File: config.mk
export PLATFORM = ihp-sg13g2
export DESIGN_NAME = object_motion_bank
export DESIGN_NICKNAME = d
export VERILOG_FILES = /design/src/rtl/motion_pkg.sv /design/src/rtl/object_motion_lane.sv /design/src/rtl/object_motion_bank.sv
export SDC_FILE = /design/constraint.sdc
export NUM_CORES = 2
export LEC_CHECK = 0
export ABC_CLOCK_PERIOD_IN_PS = 3440
export BUFFER_PORTS_ARGS = -buffer_cell sg13g2_buf_1
export CAP_MARGIN = 20
export CORE_AREA = 18 18 415 339
export CTS_BUF_LIST = sg13g2_buf_4 sg13g2_buf_8 sg13g2_buf_16
export DETAILED_ROUTE_END_ITERATION = 7
export DIE_AREA = 0 0 433 357
export PLACE_DENSITY = 0.95
export SYNTH_ARGS = -nofsm -noshare
export SYNTH_HDL_FRONTEND = slang
export SYNTH_SLANG_ARGS = --single-unit
File: constraint.sdc
create_clock -name clk -period 3.44 [get_ports clk]
set_input_delay 0.516 -clock clk [delete_from_list [all_inputs] [get_ports clk]]
set_output_delay 0.516 -clock clk [all_outputs]
set_load 0.01 [all_outputs]
File: src/rtl/motion_pkg.sv
// Shared types and constants for the object motion bank.
// Edge modes, playfield defaults and lane index sizing.
package motion_pkg;

    typedef enum logic {
        MODE_BOUNCE = 1'b0,
        MODE_EXIT   = 1'b1
    } mode_e;

    localparam int SCREEN_W_DEF = 640;
    localparam int SCREEN_H_DEF = 480;

    // Width of a lane index; a single lane still gets one bit.
    function automatic int idx_w(input int n);
        return (n > 1) ? $clog2(n) : 1;
    endfunction

endpackage

File: src/rtl/object_motion_lane.sv
// One moving object: two step-period counters, edge detect,
// bounce/exit handling, kill and spawn load.
module object_motion_lane
    import motion_pkg::*;
#(
    parameter int X_W      = 10,
    parameter int Y_W      = 9,
    parameter int T_W      = 32,
    parameter int SCREEN_W = SCREEN_W_DEF,
    parameter int SCREEN_H = SCREEN_H_DEF
) (
    input  logic           clk,
    input  logic           rst,
    input  logic           load_i,
    input  logic           kill_i,
    input  logic           pause_i,
    input  logic [X_W-1:0] obj_w_i,
    input  logic [Y_W-1:0] obj_h_i,
    input  logic [X_W-1:0] sx_i,
    input  logic [Y_W-1:0] sy_i,
    input  logic [T_W-1:0] stx_i,
    input  logic [T_W-1:0] sty_i,
    input  logic           sdx_i,
    input  logic           sdy_i,
    input  logic           smode_i,
    output logic           active_o,
    output logic [X_W-1:0] x_o,
    output logic [Y_W-1:0] y_o,
    output logic           exit_pulse_o
);

    localparam logic [X_W:0] SW = (X_W+1)'(SCREEN_W);
    localparam logic [Y_W:0] SH = (Y_W+1)'(SCREEN_H);

    logic           active_q, active_d;
    logic           pulse_q,  pulse_d;
    logic [X_W-1:0] x_q,  x_d;
    logic [Y_W-1:0] y_q,  y_d;
    logic           dx_q, dx_d;
    logic           dy_q, dy_d;
    mode_e          mode_q, mode_d;
    logic [T_W-1:0] tx_q, tx_d;
    logic [T_W-1:0] ty_q, ty_d;
    logic [T_W-1:0] cx_q, cx_d;
    logic [T_W-1:0] cy_q, cy_d;

    logic           tick_x, tick_y;
    logic           edge_x, edge_y;
    logic           hit_x,  hit_y;
    logic [X_W:0]   far_x;
    logic [Y_W:0]   far_y;

    // Step ticks and edge detection; far edge summed one bit wider.
    always_comb begin
        far_x  = {1'b0, x_q} + {1'b0, obj_w_i};
        far_y  = {1'b0, y_q} + {1'b0, obj_h_i};
        tick_x = (tx_q != '0) && (cx_q == tx_q - T_W'(1));
        tick_y = (ty_q != '0) && (cy_q == ty_q - T_W'(1));
        edge_x = dx_q ? (far_x >= SW) : (x_q == '0);
        edge_y = dy_q ? (far_y >= SH) : (y_q == '0);
        hit_x  = tick_x && edge_x;
        hit_y  = tick_y && edge_y;
    end

    // Next state: spawn load, kill, then motion when running.
    always_comb begin
        active_d = active_q;
        pulse_d  = 1'b0;
        x_d      = x_q;
        y_d      = y_q;
        dx_d     = dx_q;
        dy_d     = dy_q;
        mode_d   = mode_q;
        tx_d     = tx_q;
        ty_d     = ty_q;
        cx_d     = cx_q;
        cy_d     = cy_q;
        if (load_i) begin
            active_d = 1'b1;
            x_d      = sx_i;
            y_d      = sy_i;
            dx_d     = sdx_i;
            dy_d     = sdy_i;
            mode_d   = mode_e'(smode_i);
            tx_d     = stx_i;
            ty_d     = sty_i;
            cx_d     = '0;
            cy_d     = '0;
        end else if (active_q) begin
            if (kill_i) begin
                active_d = 1'b0;
                cx_d     = '0;
                cy_d     = '0;
            end else if (!pause_i) begin
                if (tx_q != '0) cx_d = tick_x ? '0 : cx_q + T_W'(1);
                if (ty_q != '0) cy_d = tick_y ? '0 : cy_q + T_W'(1);
                if (mode_q == MODE_EXIT && (hit_x || hit_y)) begin
                    active_d = 1'b0;
                    pulse_d  = 1'b1;
                    cx_d     = '0;
                    cy_d     = '0;
                end else begin
                    if (hit_x)       dx_d = ~dx_q;
                    else if (tick_x) x_d  = dx_q ? x_q + X_W'(1)
                                                 : x_q - X_W'(1);
                    if (hit_y)       dy_d = ~dy_q;
                    else if (tick_y) y_d  = dy_q ? y_q + Y_W'(1)
                                                 : y_q - Y_W'(1);
                end
            end
        end
    end

    // Lane state register.
    always_ff @(posedge clk or negedge rst) begin
        if (!rst) begin
            active_q <= 1'b0;
            pulse_q  <= 1'b0;
            x_q      <= '0;
            y_q      <= '0;
            dx_q     <= 1'b0;
            dy_q     <= 1'b0;
            mode_q   <= MODE_BOUNCE;
            tx_q     <= '0;
            ty_q     <= '0;
            cx_q     <= '0;
            cy_q     <= '0;
        end else begin
            active_q <= active_d;
            pulse_q  <= pulse_d;
            x_q      <= x_d;
            y_q      <= y_d;
            dx_q     <= dx_d;
            dy_q     <= dy_d;
            mode_q   <= mode_d;
            tx_q     <= tx_d;
            ty_q     <= ty_d;
            cx_q     <= cx_d;
            cy_q     <= cy_d;
        end
    end

    assign active_o     = active_q;
    assign x_o          = x_q;
    assign y_o          = y_q;
    assign exit_pulse_o = pulse_q;

endmodule

File: src/rtl/object_motion_bank.sv
// Bank of N_OBJ object lanes with a shared spawn port.
// Decodes spawn_id to a lane load and flattens position buses.
module object_motion_bank
    import motion_pkg::*;
#(
    parameter int N_OBJ    = 4,
    parameter int X_W      = 10,
    parameter int Y_W      = 9,
    parameter int T_W      = 32,
    parameter int SCREEN_W = SCREEN_W_DEF,
    parameter int SCREEN_H = SCREEN_H_DEF,
    parameter int IW       = idx_w(N_OBJ)
) (
    input  logic               clk,
    input  logic               rst,
    input  logic               pause,
    input  logic [X_W-1:0]     obj_w,
    input  logic [Y_W-1:0]     obj_h,
    input  logic               spawn_valid,
    output logic               spawn_ready,
    input  logic [IW-1:0]      spawn_id,
    input  logic [X_W-1:0]     spawn_x,
    input  logic [Y_W-1:0]     spawn_y,
    input  logic [T_W-1:0]     spawn_tx,
    input  logic [T_W-1:0]     spawn_ty,
    input  logic               spawn_dx,
    input  logic               spawn_dy,
    input  logic               spawn_mode,
    input  logic [N_OBJ-1:0]   kill,
    output logic [N_OBJ-1:0]   active,
    output logic [N_OBJ*X_W-1:0] posx,
    output logic [N_OBJ*Y_W-1:0] posy,
    output logic [N_OBJ-1:0]   exit_pulse
);

    logic accept;

    // Target lane must be free for a spawn to be accepted.
    always_comb begin
        spawn_ready = !active[spawn_id];
        accept      = spawn_valid && spawn_ready;
    end

    for (genvar i = 0; i < N_OBJ; i++) begin : g_lane
        logic load;
        assign load = accept && (spawn_id == IW'(i));

        object_motion_lane #(
            .X_W      (X_W),
            .Y_W      (Y_W),
            .T_W      (T_W),
            .SCREEN_W (SCREEN_W),
            .SCREEN_H (SCREEN_H)
        ) u_lane (
            .clk          (clk),
            .rst          (rst),
            .load_i       (load),
            .kill_i       (kill[i]),
            .pause_i      (pause),
            .obj_w_i      (obj_w),
            .obj_h_i      (obj_h),
            .sx_i         (spawn_x),
            .sy_i         (spawn_y),
            .stx_i        (spawn_tx),
            .sty_i        (spawn_ty),
            .sdx_i        (spawn_dx),
            .sdy_i        (spawn_dy),
            .smode_i      (spawn_mode),
            .active_o     (active[i]),
            .x_o          (posx[i*X_W +: X_W]),
            .y_o          (posy[i*Y_W +: Y_W]),
            .exit_pulse_o (exit_pulse[i])
        );
    end

endmodule

==> impl_metrics.py <==
metrics = {
    "drt": {
        "wire_per_inst_um": 36.0,
        "drc_errors": 0,
        "firstDrtPassIters": 5,
        "vias": 46200,
        "drt_iter0_drc": 5535,
        "routed_wl_um": 209000,
        "vias_per_cell": 7.99,
        "drtAntennaViolNets": 0,
    },
    "global_routing": {
        "grt_max_degree": 17,
        "track_usage_pct": 16.9,
        "grt_pass1_vias": 42000,
        "antenna_found_initial": 1,
        "grt_pass1_wl_um": 313000,
        "grt.overflow.total": 0,
    },
    "worst_setup_path": {
        "cp_common_cell": "nand4_1",
        "ff2ff_path_depth": 12,
        "cp_max_fo": 7,
        "rr_startpoint": "g_lane[0].u_lane.tx_q[21]$_DFFE_PN0P_",
        "rr_endpoint": "g_lane[0].u_lane.cx_q[25]$_DFFE_PN0P_",
        "critPathLaunchType": "flip-flop",
        "rrSetupSlack_ps": 140,
        "crit_family": "simple AND/OR/NAND/NOR gates",
        "crit_required_ps": 3670,
        "cp.arrival_ps": 3540,
        "cp_slowest_cell": "nand4_1",
        "path_cells": "nor4_2 > nand4_1 > nor3_1 > mux2_1 > nor4_1 > and4_1 > nand4_1 > nand4_1 > buf_1 > buf_1 > or4_1 > nand3_1",
        "critPathKind": "reg -> reg",
        "critical_path_buf_inv_count": 2,
        "endpoint_kind": "flip-flop",
        "max_stage_delay_ps": 440,
    },
    "hold_path": {
        "hold_path.class": "reg -> reg",
        "holdPathEnd": "g_lane[3].u_lane.cx_q[12]$_DFFE_PN0P_",
        "min_path_cells": 1,
        "min_from": "g_lane[3].u_lane.cx_q[12]$_DFFE_PN0P_",
    },
    "clocking": {
        "clkSinkCount": 608,
        "htreeDepth": 4,
        "cts_buffers": 94,
        "path_clk_slew_ps": 30,
        "tritoncts": "built",
        "hold_buffers": 0,
        "insertion_delay_ps": 360,
        "cts-root-buf": "buf_16",
        "clockBufferDepth": 3,
    },
    "run_status": {
        "status": "finished with violations",
        "violations": "fanout limit",
    },
    "cells_and_area": {
        "final.fill_count": 5376,
        "nets": 5898,
        "final_cell_count_no_fill": 5786,
        "drive_above_1_share_pct": 3.68,
        "final_common_cell": "buf_1",
        "final_area_um2": 85800,
        "final_cell_mix": "702 x buf_1, 608 x dfrbpq_1, 476 x o21ai_1",
        "areaGrowthSynthToFinish_pct": 0.647,
        "antenna_cells": 0,
    },
    "floorplan": {
        "tap_cells": 0,
        "core-area_um2": 126000,
        "num_rows": 84,
        "die_area_um2": 155000,
        "ioPinCount": 200,
        "die_w_um": 433,
        "die_h_um": 357,
        "start_util_pct": 67.8,
    },
    "timing": {
        "worst_pin_slew_ps": 844,
        "final.min_clock_period_ps": 3300,
        "clock_skew_ps": 36.3,
        "hold_violations": 0,
        "finalSetupViolations": 0,
        "drv_fanout": 1,
        "slew_headroom_pct": 66.3,
        "min_period_over_period_pct": 96.0,
        "maxSlewViolCount": 0,
        "whs_ps": 337,
        "max_freq_ghz": 0.303,
        "rsz0062_at_grt": "false",
        "fin_ws_ps": 136,
        "setup_tns_ps": 0,
    },
    "pwr": {
        "p_int_uw": 17600,
        "switching_share_pct": 27.5,
        "p_leak_uw": 3.12,
        "seq_power_share_pct": 51.4,
        "irDropWorstVdd_mv": 5.69,
        "power_switching_uw": 6690,
        "p_clk_share_pct": 26.4,
        "pwr_density_cell_nw_per_um2": 283,
        "p_comb_share_pct": 22.2,
    },
    "logic_synthesis": {
        "synth.distinct_cells": 42,
        "ys_ff_latch": 608,
        "ys.flop_type": "dfrbpq_1",
        "syn_area_um2": 85300,
        "syn_nets": 6053,
        "syn_area_per_cell_um2": 14.4,
        "syn_inst": 5938,
        "yosys_warnings": 1,
        "yosysSeqAreaShare_pct": 34.9,
    },
    "place": {
        "gp_congestion": 0.572,
        "placed_area_um2": 81300,
        "pre_cts_ws_ps": -35.6,
        "placed_cells": 5681,
        "hpwlAfterDp_um": 155000,
        "io_buffer_count": 199,
    },
    "flow_run": {
        "drv_cap": 0,
    },
}
-- worst register-to-register path, stage by stage (launching register included) --
cell	delay, ps
dfrbpq_1	240
nor4_2	240
nand4_1	420
nor3_1	390
mux2_1	240
nor4_1	140
and4_1	260
nand4_1	440
nand4_1	250
buf_1	190
buf_1	160
or4_1	110
nand3_1	70
-- metrics by stage --
step	total power, uW	utilization, %
final	24300	68.2
after global routing	25000	68.2
after CTS	24000	68.1
after detailed placement	17600	64.6
after global placement	17200	64.6
after floorplan	16500	-
-- synthesized netlist by cell type, types with 3 or more instances --
master,number,area share (%)
and4_1,82,1.4
nand2_1,393,3.3
nor2_1,278,2.4
inv_1,227,1.4
buf_4,121,2.1
or4_1,95,1.6
and3_1,53,0.79
nand4_1,178,2.3
nor4_2,47,1.2
a21oi_2,11,0.19
nand3_1,272,2.9
or2_1,82,0.87
a21oi_1,179,1.9
nand3b_1,59,0.88
mux2_1,318,6.8
a22oi_1,109,1.4
or3_1,47,0.70
xor2_1,113,1.9
buf_16,8,0.43
nand2b_1,146,1.6
nor4_1,215,2.7
buf_2,155,1.6
o21ai_1,476,5.1
buf_1,650,5.5
dfrbpq_1,608,35
a221oi_1,66,1.1
and2_1,158,1.7
a21o_1,188,2.8
nor2b_1,108,1.1
nor3_1,256,2.7
nor3_2,15,0.29
or3_2,3,0.051
buf_8,44,1.2
xnor2_1,167,2.8
-- flip-flops by register name, summed over array words and instances, names as in the netlist --
signal	flops
g_lane.u_lane.active_o	4
g_lane.u_lane.cx_q	128
g_lane.u_lane.cy_q	128
g_lane.u_lane.dx_q	4
g_lane.u_lane.dy_q	4
g_lane.u_lane.exit_pulse_o	4
g_lane.u_lane.mode_q	4
g_lane.u_lane.tx_q	128
g_lane.u_lane.ty_q	128
g_lane.u_lane.x_o	40
g_lane.u_lane.y_o	36
-- power groups by stage --
stage               registers (uW)  logic [uW]  clock network, uW
global placement             12400        4810                  0
finish                       12500        5410               6420
detailed placement           12500        5100                  0
floorplan                    11500        5030                  0
CTS                          12400        5230               6360
global route                 12600        5810               6620
-- metal layers --
layer	up-vias	wire length [um]	part of all wire, %	GRT usage [%]
Metal5	-	2420	1.2	0.266
Metal4	277	28400	14	2.96
Metal3	4159	89500	43	26.0
Metal2	21200	88200	42	40.1
Metal1	20600	-	-	-
-- worst max-delay path by stage --
stage                                                      from                                     to  cells after the start
after floorplan                                        obj_w[3]  g_lane[2].u_lane.cy_q[22]$_DFFE_PN0P_                     15
after global placement                                 obj_w[7]  g_lane[2].u_lane.cx_q[26]$_DFFE_PN0P_                     14
after detailed placement                               obj_w[7]  g_lane[2].u_lane.cx_q[26]$_DFFE_PN0P_                     14
after CTS                  g_lane[2].u_lane.tx_q[1]$_DFFE_PN0P_   g_lane[2].u_lane.cx_q[2]$_DFFE_PN0P_                     13
after global routing      g_lane[0].u_lane.tx_q[21]$_DFFE_PN0P_  g_lane[0].u_lane.cy_q[21]$_DFFE_PN0P_                     12
final                     g_lane[0].u_lane.tx_q[21]$_DFFE_PN0P_  g_lane[0].u_lane.cx_q[25]$_DFFE_PN0P_                     12
-- cell families (layout without fill, tap and decap cells) --
group / Yosys count / in the layout / share of synthesized area (%)
AO/OA/AOI/OAI: 1030 / 1030 / 12.5
XOR/XNOR: 280 / 280 / 4.77
buffers and inverters: 1207 / 1055 / 12.4
flip-flops: 608 / 608 / 34.9
multiplexers: 322 / 322 / 6.90
AND/OR/NAND/NOR: 2491 / 2491 / 28.6
-- what timing repair did --
action	CTS	global route
pin swaps	0	3
setup endpoints to repair	5	103
gates resized for setup	0	4
setup buffers	3	3
-- cell type report --
cell class                      count  area (um2)  area share [%]
Clock inverter                      1        7.26         0.00845
Clock buffer                       98        4450            5.18
Multi-Input combinational cell   4123       45000            52.4
Inverter                          228        1240            1.45
Timing Repair Buffer              728        5360            6.25
Sequential cell                   608       29800            34.7
Power figures use the tool's default switching activity.
